==> config.mk <==
export PLATFORM = ihp-sg13g2
export DESIGN_NAME = panel_arbiter_flat
export DESIGN_NICKNAME = d
export VERILOG_FILES = /design/src/rtl/panel_arbiter_if.sv /design/src/rtl/panel_arbiter.sv /design/src/flat_wrapper.sv
export SDC_FILE = /design/constraint.sdc
export NUM_CORES = 1
export LEC_CHECK = 0
export BUFFER_PORTS_ARGS = -buffer_cell sg13g2_buf_4
export CORE_ASPECT_RATIO = 1.4
export CORE_UTILIZATION = 35
export DETAILED_ROUTE_END_ITERATION = 8
export PLACE_DENSITY = 0.63
export SLEW_MARGIN = 0
export SYNTH_ARGS = -nofsm -noshare
export SYNTH_HDL_FRONTEND = slang
export SYNTH_SLANG_ARGS = --single-unit
==> constraint.sdc <==
create_clock -name clk -period 8.8 [get_ports clk]
set_input_delay 0 -clock clk [delete_from_list [all_inputs] [get_ports clk]]
set_output_delay 0 -clock clk [all_outputs]
set_load 0.05 [all_outputs]
==> src/rtl/panel_arbiter_if.sv <==
// panel_arbiter_if
// Bundles the frame sources, the scanner pulse and the display-side outputs
// of the panel arbiter.
//   live_frame/live_valid : live CPU snapshot and its one-cycle strobe
//   mon_req               : monitor overlay level request for ownership
//   mon_frame/mon_valid   : monitor overlay frame and its one-cycle strobe
//   scan_wrap             : scanner pulse at the end of digit 8
//   mon_gnt               : monitor owns the display
//   disp_frame/disp_valid : committed frame and its one-cycle commit pulse
//   owner                 : current source (0 live, 1 monitor)
// master = frame/scan producer side, slave = arbiter side.
interface panel_arbiter_if #(
  parameter int FRAME_W = 101
);
  logic [FRAME_W-1:0] live_frame;
  logic               live_valid;
  logic               mon_req;
  logic [FRAME_W-1:0] mon_frame;
  logic               mon_valid;
  logic               scan_wrap;
  logic               mon_gnt;
  logic [FRAME_W-1:0] disp_frame;
  logic               disp_valid;
  logic               owner;

  modport master (
    output live_frame, live_valid, mon_req, mon_frame, mon_valid, scan_wrap,
    input  mon_gnt, disp_frame, disp_valid, owner
  );

  modport slave (
    input  live_frame, live_valid, mon_req, mon_frame, mon_valid, scan_wrap,
    output mon_gnt, disp_frame, disp_valid, owner
  );
endinterface

==> src/rtl/panel_arbiter.sv <==
// panel_arbiter
// Arbitrates display ownership between the live CPU snapshot and the monitor
// overlay. The owner's frames are captured into a one-deep pending buffer and
// committed to the display only on a scanner wrap, no more often than every
// MIN_HOLD cycles. Ownership handovers pass through a switch state that waits
// for a scanner wrap so that a display scan never mixes sources.
// Ports:
//   clk : sole clock
//   rst : asynchronous active-high reset
//   bus : panel_arbiter_if.slave (frame inputs, scan_wrap, display outputs)
module panel_arbiter #(
  parameter int FRAME_W     = 101,
  parameter int MIN_HOLD    = 1000,
  parameter int MON_TIMEOUT = 1000000
) (
  input  logic             clk,
  input  logic             rst,
  panel_arbiter_if.slave   bus
);

  localparam int HOLD_W = $clog2(MIN_HOLD + 1);

  typedef enum logic [1:0] {
    LIVE        = 2'd0,
    MON_SWITCH  = 2'd1,
    MON         = 2'd2,
    LIVE_SWITCH = 2'd3
  } state_t;

  state_t             state_reg;
  logic [FRAME_W-1:0] pend_reg;
  logic               pend_full_reg;
  logic               lockout_reg;
  logic [19:0]        idle_reg;
  logic [HOLD_W-1:0]  hold_reg;
  logic               owner_reg;
  logic               gnt_reg;
  logic [FRAME_W-1:0] disp_frame_reg;
  logic               disp_valid_reg;

  logic hold_sat;
  logic commit_ok;
  logic idle_expired;

  assign hold_sat     = (hold_reg == HOLD_W'(MIN_HOLD));
  assign commit_ok    = bus.scan_wrap && pend_full_reg && hold_sat;
  assign idle_expired = (idle_reg == 20'(MON_TIMEOUT));

  always_ff @(posedge clk or posedge rst) begin
    if (rst) begin
      state_reg      <= LIVE;
      pend_reg       <= '0;
      pend_full_reg  <= 1'b0;
      lockout_reg    <= 1'b0;
      idle_reg       <= '0;
      // Saturated at reset so the very first frame commits without waiting.
      hold_reg       <= HOLD_W'(MIN_HOLD);
      owner_reg      <= 1'b0;
      gnt_reg        <= 1'b0;
      disp_frame_reg <= '0;
      disp_valid_reg <= 1'b0;
    end else begin
      disp_valid_reg <= 1'b0;
      if (!hold_sat)
        hold_reg <= hold_reg + 1'b1;
      if (!bus.mon_req)
        lockout_reg <= 1'b0;

      case (state_reg)
        LIVE: begin
          if (bus.mon_req && !lockout_reg) begin
            // Handover wins over any commit or capture this cycle; the
            // pending live frame is flushed on the way out.
            state_reg     <= MON_SWITCH;
            pend_full_reg <= 1'b0;
          end else begin
            if (commit_ok) begin
              disp_frame_reg <= pend_reg;
              disp_valid_reg <= 1'b1;
              hold_reg       <= '0;
              pend_full_reg  <= 1'b0;
            end
            // Placed after the commit so a coinciding strobe refills the buffer.
            if (bus.live_valid) begin
              pend_reg      <= bus.live_frame;
              pend_full_reg <= 1'b1;
            end
          end
        end

        MON_SWITCH: begin
          if (!bus.mon_req) begin
            state_reg <= LIVE;
          end else if (bus.scan_wrap) begin
            state_reg <= MON;
            owner_reg <= 1'b1;
            gnt_reg   <= 1'b1;
            idle_reg  <= '0;
          end
        end

        MON: begin
          if (!bus.mon_req || idle_expired) begin
            state_reg     <= LIVE_SWITCH;
            gnt_reg       <= 1'b0;
            pend_full_reg <= 1'b0;
            // A still-requesting monitor that timed out is locked out until it
            // drops its request.
            if (bus.mon_req)
              lockout_reg <= 1'b1;
          end else begin
            if (commit_ok) begin
              disp_frame_reg <= pend_reg;
              disp_valid_reg <= 1'b1;
              hold_reg       <= '0;
              pend_full_reg  <= 1'b0;
            end
            if (bus.mon_valid) begin
              pend_reg      <= bus.mon_frame;
              pend_full_reg <= 1'b1;
              idle_reg      <= '0;
            end else if (!idle_expired) begin
              idle_reg <= idle_reg + 20'd1;
            end
          end
        end

        LIVE_SWITCH: begin
          if (bus.scan_wrap) begin
            state_reg <= LIVE;
            owner_reg <= 1'b0;
          end
        end

        default: state_reg <= LIVE;
      endcase
    end
  end

  assign bus.mon_gnt    = gnt_reg;
  assign bus.owner      = owner_reg;
  assign bus.disp_frame = disp_frame_reg;
  assign bus.disp_valid = disp_valid_reg;

endmodule

==> src/flat_wrapper.sv <==
// flat-port wrapper written by rule: the top's interface ports become plain ports
module panel_arbiter_flat 
#(
  parameter int FRAME_W     = 101,
  parameter int MIN_HOLD    = 1000,
  parameter int MON_TIMEOUT = 1000000
)
  (clk, rst, bus_live_frame, bus_live_valid, bus_mon_req, bus_mon_frame, bus_mon_valid, bus_scan_wrap, bus_mon_gnt, bus_disp_frame, bus_disp_valid, bus_owner);
  panel_arbiter_if #(.FRAME_W(FRAME_W)) bus_i ();
  input  logic clk;
  input  logic rst;
  input wire logic [$bits(bus_i.live_frame)-1:0] bus_live_frame;
  input wire logic [$bits(bus_i.live_valid)-1:0] bus_live_valid;
  input wire logic [$bits(bus_i.mon_req)-1:0] bus_mon_req;
  input wire logic [$bits(bus_i.mon_frame)-1:0] bus_mon_frame;
  input wire logic [$bits(bus_i.mon_valid)-1:0] bus_mon_valid;
  input wire logic [$bits(bus_i.scan_wrap)-1:0] bus_scan_wrap;
  output wire logic [$bits(bus_i.mon_gnt)-1:0] bus_mon_gnt;
  output wire logic [$bits(bus_i.disp_frame)-1:0] bus_disp_frame;
  output wire logic [$bits(bus_i.disp_valid)-1:0] bus_disp_valid;
  output wire logic [$bits(bus_i.owner)-1:0] bus_owner;
  assign bus_i.live_frame = bus_live_frame;
  assign bus_i.live_valid = bus_live_valid;
  assign bus_i.mon_req = bus_mon_req;
  assign bus_i.mon_frame = bus_mon_frame;
  assign bus_i.mon_valid = bus_mon_valid;
  assign bus_i.scan_wrap = bus_scan_wrap;
  assign bus_mon_gnt = bus_i.mon_gnt;
  assign bus_disp_frame = bus_i.disp_frame;
  assign bus_disp_valid = bus_i.disp_valid;
  assign bus_owner = bus_i.owner;
  panel_arbiter #(.FRAME_W(FRAME_W), .MIN_HOLD(MIN_HOLD), .MON_TIMEOUT(MON_TIMEOUT)) u_core (.clk(clk), .rst(rst), .bus(bus_i));
endmodule
==> results.yml, run 1 <==
cts:
  clk_latency_ns: 0.26
  numCtsBuffers: 39
  cts_max_level: 3
  cts_buffer_depth: 3
  clock-sinks: 239
  postCtsSetupBuffers: 0
  cts_root_buf: "buf_16"
  clk_pin_slew_worst_paths_ns: 0.02
  cts_tree: "done"
route:
  first_iter_violations: 285
  vias: 7112
  ant_nets: 0
  route.detailed.drc: 0
  drt_wl_total_um: 39980
  post_drt_via_cell_ratio: 5.912
  drt_first_pass_iters: 4
  wl_per_cell_um: 33.23
grt:
  grt_pass1_vias: 7885
  grt_pass1_wl_um: 59120
  grt.total_usage: 0.06778
  grt_remaining_overflow: 0
  antenna_found_initial: 0
  grt_max_degree: 9
critical_path:
  max_stage_delay_ns: 0.28
  crit_type: "flip-flop to flip-flop"
  cp_num_buf_inv: 6
  path_cells: "buf_1 -> nor2b_1 -> nand2_1 -> a21oi_2 -> a21o_1 -> buf_1 -> buf_1 -> buf_1 -> buf_1 -> buf_1 -> mux2_1"
  cp_max_fo: 8
  critPathRequiredTime_ns: 8.94
  worstPathArrival_ns: 2.52
  cpLargestDelayFamily: "buffers and inverters"
  cp-end-kind: "flip-flop"
  cpMostUsedCell: "buf_1"
  cp_slowest_cell: "buf_1"
  start_kind: "flip-flop"
timing:
  layout_min_cycle_time_ns: 2.385
  fmax_mhz: 419.3
  report.final.slew_viol_count: 0
  rsz0062_at_grt: "false"
  hold_ws_ns: 0.03757
  final_hold_viol_count: 0
  post-route-period-util: 0.2710
  fin_skew_ns: 0.004847
  drv_fanout: 0
  worst_pin_slew_ns: 0.3754
  maxSlewHeadroom: 0.8503
  setup_viol: 0
  setup_tns_ns: 0
place:
  placed_cell_area_mm2: 0.02433
  port_buffers: 311
  dp_hpwl_um: 32430
  post-place-cells: 1137
  gp_congestion: 0.5535
yosys:
  synthDistinctLibCells: 31
  synth-seq-cells: 239
  ys_seq_area_frac: 0.5825
  syn-mean-instance-area_um2: 25.64
  synth_area_leader_cell: "dfrbpq_1"
  synthTopCellsByArea: "dfrbpq_1 (58%), mux2_1 (27%), buf_16 (2.5%)"
  synth_top_area_share: 0.5825
  ys_warn_count: 1
  syn-cell-area_mm2: 0.02010
  syn_inst: 784
  synth_nets: 992
job:
  cap_viol_max_count: 0
floorplan:
  die_w_um: 237.5
  start_util: 0.3556
  core_mm2: 0.05653
  taps: 0
  row_count: 74
  io_pins: 312
  chipHeight_um: 318.6
  dieArea_mm2: 0.07567
finish:
  nNetsFinal: 1410
  final_cell_mix: "buf_4 (311), mux2_1 (303), dfrbpq_1 (239)"
  stdcell_count: 1203
  drive_above_1_share: 0.2959
  area_growth_pct: 32.26
  final_common_cell: "buf_4"
  antenna_cells: 0
  stdcell_area_mm2: 0.02658
pwr:
  vdd_drop_max_v: 0.002918
  powerDensity_mw_per_mm2: 129.9
  leakagePower_uw: 2.119
  finalPower_uw: 3452
outcome:
  status: "complete, no violations"
hold_path:
  hp-class: "primary input to flip-flop"
[path summary, 6_finish.rpt]
kind	startpoint	end	slack (ns)	cells past startpoint
setup / recovery	u_core.state_reg[0]$_DFFE_PP0P_	u_core.pend_reg[20]$_DFFE_PP0P_	6.42	11
hold / removal	bus_mon_frame[53]	u_core.pend_reg[53]$_DFFE_PP0P_	0.04	3
setup reg to reg	u_core.state_reg[0]$_DFFE_PP0P_	u_core.pend_reg[20]$_DFFE_PP0P_	6.42	11
hold reg to reg	u_core.hold_reg[2]$_DFF_PP0_	u_core.hold_reg[2]$_DFF_PP0_	0.30	1
max in group asynchronous	rst	u_core.bus.disp_frame[35]$_DFFE_PP0P_	6.85	10
min in group asynchronous	rst	u_core.pend_reg[86]$_DFFE_PP0P_	0.37	3
[power by group]
part           internal, uW  total, uW  switching, uW
logic                   351        553            202
registers              1810       1900           85.3
clock network           678       1000            323
[cell families (layout without fill, tap and decap cells)]
| logic type | count (synthesis) | in the layout | synth area share |
|---|---|---|---|
| muxes | 303 | 303 | 0.2735 |
| DFF | 239 | 239 | 0.5825 |
| and+or+nand+nor | 120 | 120 | 0.06048 |
| buffers and inverters | 66 | 485 | 0.05227 |
| AOI/OAI and AO/OA | 42 | 42 | 0.02112 |
| xor gates and xnor gates | 14 | 14 | 0.01011 |
[routing by layer]
metal	wire, um	track usage	vias to the layer above
Metal1	-	-	3839
Metal2	22010	0.1709	3217
Metal3	17560	0.1054	56
Metal5	0	0	-
Metal4	412	0	0
[repair_timing]
action / CTS / global route
endpoints found under the hold margin: 14 / 3
gates resized for setup: 0 / 0
hold buffers: 19 / 5
[worst register-to-register path, delay by kind of cell (launching register included)]
kind | cells | stage delay (ns)
DFF | 1 | 0.18
and+or+nand+nor | 2 | 0.22
muxes | 1 | 0.20
buffers and inverters | 6 | 1.36
AOI/OAI and AO/OA | 2 | 0.30
[stage by stage]
stage / utilization / setup slack, ns
floorplan: - / 4.551
global placement: 0.4304 / 6.469
detailed placement: 0.4304 / 6.377
CTS: 0.4689 / 6.388
global route: 0.4703 / 6.177
finish: 0.4703 / 6.415
[cell type report]
class	count	area [um^2]
Clock inverter	1	5.443
Sequential cell	239	11710
Multi-Input combinational cell	479	7341
Inverter	11	59.88
Clock buffer	41	1860
Fill cell	3081	29940
Timing Repair Buffer	432	5610
[synthesized netlist by cell type]
cell,n
mux2_1,303
dfrbpq_1,239
nor2_1,21
a21oi_1,18
buf_1,17
nand2_1,13
nand3_1,13
nand4_1,13
o21ai_1,13
buf_4,12
and4_1,11
buf_16,11
buf_2,11
inv_1,11
or3_1,10
and2_1,9
xnor2_1,8
a21o_1,7
nand2b_1,7
nor3_1,6
xor2_1,6
nor2b_1,5
buf_8,4
nand3b_1,3
nor4_1,3
nor4_2,3
a221oi_1,2
or4_1,2
a21oi_2,1
a22oi_1,1
and3_1,1
Note: power is estimated with default switching activity, not from simulation.
==> run 2, diff against run 1 <==
ABC_AREA = 1   (was default)
PLACE_DENSITY = 0.65   (was 0.63)
clock period = 2.1 ns   (was 8.8 ns; I/O delays follow)
==> results.yml, run 2 <==
floorplan:
  die_w_um: 240.4
  core_mm2: 0.05811
  dieArea_mm2: 0.07754
  io_pins: 312
  chipHeight_um: 322.6
  row_count: 75
  taps: 0
  start_util: 0.3558
route:
  wl_metal3_um: 18750
  post_drt_via_cell_ratio: 5.535
  dr_wl_metal4_um: 791
  drt_first_pass_iters: 4
  drt_wl_total_um: 44440
  route.detailed.drc: 0
  metal2_length_um: 24900
  wl_per_cell_um: 26.22
  first_iter_violations: 337
  vias: 9382
  ant_nets: 0
timing:
  fin_skew_ns: 0.006990
  rsz0062_at_grt: "false"
  report.final.slew_viol_count: 0
  layout_min_cycle_time_ns: 1.713
  maxSlewHeadroom: 0.8812
  final_hold_viol_count: 0
  setup_tns_ns: 0
  setup_ws_ns: 0.3875
  drv_fanout: 0
  post-route-period-util: 0.8155
  fmax_mhz: 583.9
  worst_pin_slew_ns: 0.2979
  setup_viol: 0
grt:
  grt_max_degree: 9
  metal4_usage: 0
  grt_util_metal3: 0.1143
  use_metal2: 0.1944
  grt.total_usage: 0.07506
  grt_pass1_wl_um: 67670
  grt.busiest_layer: "Metal2"
  antenna_found_initial: 0
  grt_pass1_vias: 9735
  grt_remaining_overflow: 0
critical_path:
  cp-end-kind: "flip-flop"
  start_kind: "flip-flop"
  critPathRequiredTime_ns: 2.22
  crit_type: "flip-flop to flip-flop"
  cp_max_fo: 8
  worstPathArrival_ns: 1.83
pwr:
  vdd_drop_max_v: 0.01118
  leakagePower_uw: 2.126
  powerDensity_mw_per_mm2: 548.7
yosys:
  synthTopCellsByArea: "dfrbpq_1 (57%), o21ai_1 (14%), nand2b_1 (9.1%)"
  synthTopCellsByCount: "o21ai_1 (320), dfrbpq_1 (239), nand2b_1 (207)"
  syn-cell-area_mm2: 0.02067
  synth_area_leader_cell: "dfrbpq_1"
  ys_seq_area_frac: 0.5664
  synth-seq-cells: 239
  yosysMostFrequentCell: "o21ai_1"
  syn-mean-instance-area_um2: 16.90
  synth_ff_type: "dfrbpq_1"
  synth_top_area_share: 0.5664
  ys_warn_count: 1
  synthDistinctLibCells: 29
  syn_inst: 1223
  synth_nets: 1431
finish:
  final_cell_mix: "o21ai_1 (320), buf_4 (311), dfrbpq_1 (239)"
  nNetsFinal: 1902
  final_common_cell: "o21ai_1"
  antenna_cells: 0
  area_growth_pct: 32.56
  drive_above_1_share: 0.2254
place:
  dp_slack_ns: 0.3882
  dp_hpwl_um: 35680
  gp_congestion: 0.5093
  port_buffers: 311
cts:
  cts_buffer_depth: 3
  clk_latency_ns: 0.26
  clk_pin_slew_worst_paths_ns: 0.02
  postCtsSetupBuffers: 0
  clock-sinks: 239
  cts_root_buf: "buf_16"
  cts_tree: "done"
  numCtsBuffers: 39
  cts_max_level: 3
outcome:
  status: "complete, no violations"
hold_path:
  hp-class: "primary input to flip-flop"
job:
  cap_viol_max_count: 0
==> run 2: changes by cell type in the layout (fill, tap and decap cells not counted), sizes merged, moves of 11 or more <==
cell    delta
nand2b   +203
nand3     +11
nand2    +126
mux2     -303
buf       +63
and4      -11
o21ai    +307
inv      +126
==> run 2: report_power, final <==
group          internal [uW]  switching, uW
logic                   1290           1780
registers               7600            160
clock network           2840           1370
==> run 2: repair_timing <==
item,4_1_cts,5_1_grt
gates resized for setup,0,0
hold buffers,31,1
hold endpoints to repair,32,1
==> run 2: final cells by class <==
type	count	area [um^2]
repair buffers	503	6213
flip-flops and latches	239	11710
fillers	3398	30700
multi-input cells	774	6857
clock inverters	1	5.443
clock buffers	41	1860
inverters	137	760.2
==> run 2: worst paths after layout <==
kind                                                 from                                    end  slack [ns]  cells after the start
hold / removal                         bus_live_frame[81]        u_core.pend_reg[81]$_DFFE_PP0P_        0.03                      4
min in group asynchronous                             rst  u_core.bus.disp_frame[71]$_DFFE_PP0P_        0.40                      3
hold reg to reg              u_core.hold_reg[0]$_DFF_PP0_           u_core.hold_reg[0]$_DFF_PP0_        0.26                      1
setup reg to reg           u_core.idle_reg[6]$_DFFE_PP0P_  u_core.bus.disp_frame[98]$_DFFE_PP0P_        0.39                     13
setup / recovery           u_core.idle_reg[6]$_DFFE_PP0P_  u_core.bus.disp_frame[98]$_DFFE_PP0P_        0.39                     13
max in group asynchronous                             rst           u_core.hold_reg[9]$_DFF_PP1_        0.96                      6
==> run 2: worst max-delay path, cell delays in order (launching register included) <==
cell and delay (ns):
dfrbpq_1 0.22, inv_2 0.06, nor2_1 0.08, nand2_1 0.06
nor2_1 0.06, nand3_1 0.13, inv_2 0.05, o21ai_1 0.12
nand3_1 0.09, buf_1 0.17, buf_1 0.21, buf_1 0.20
nand2_1 0.08, o21ai_1 0.05
==> run 2: routing by layer <==
metal | vias up | part of all wire
Metal4 | 0 | 0.018
Metal2 | 4195 | 0.56
Metal1 | 5090 | -
Metal3 | 97 | 0.42
Metal5 | - | 0
==> run 2: cell families after synthesis <==
family,share of synthesized area
xor+xnor,0.003511
flops,0.5664
compound gates,0.1486
simple gates,0.1796
buf+inv,0.1019
==> run 2: per-stage QoR <==
| stage | instances | power, uW | instance area [um^2] | hold WS (ns) | utilization |
|---|---|---|---|---|---|
| after floorplan | 1223 | 10200 | 20680 | 0.1073 | - |
| after CTS | 1694 | 15120 | 27390 | 0.0003997 | 0.4713 |
| final | 1695 | 15040 | 27400 | 0.03475 | 0.4716 |
| after detailed placement | 1621 | 10850 | 25020 | 0.2219 | 0.4305 |
| after global placement | 1621 | 10790 | 25020 | 0.2166 | 0.4305 |
| after global routing | 1695 | 15740 | 27400 | 0.001403 | 0.4716 |
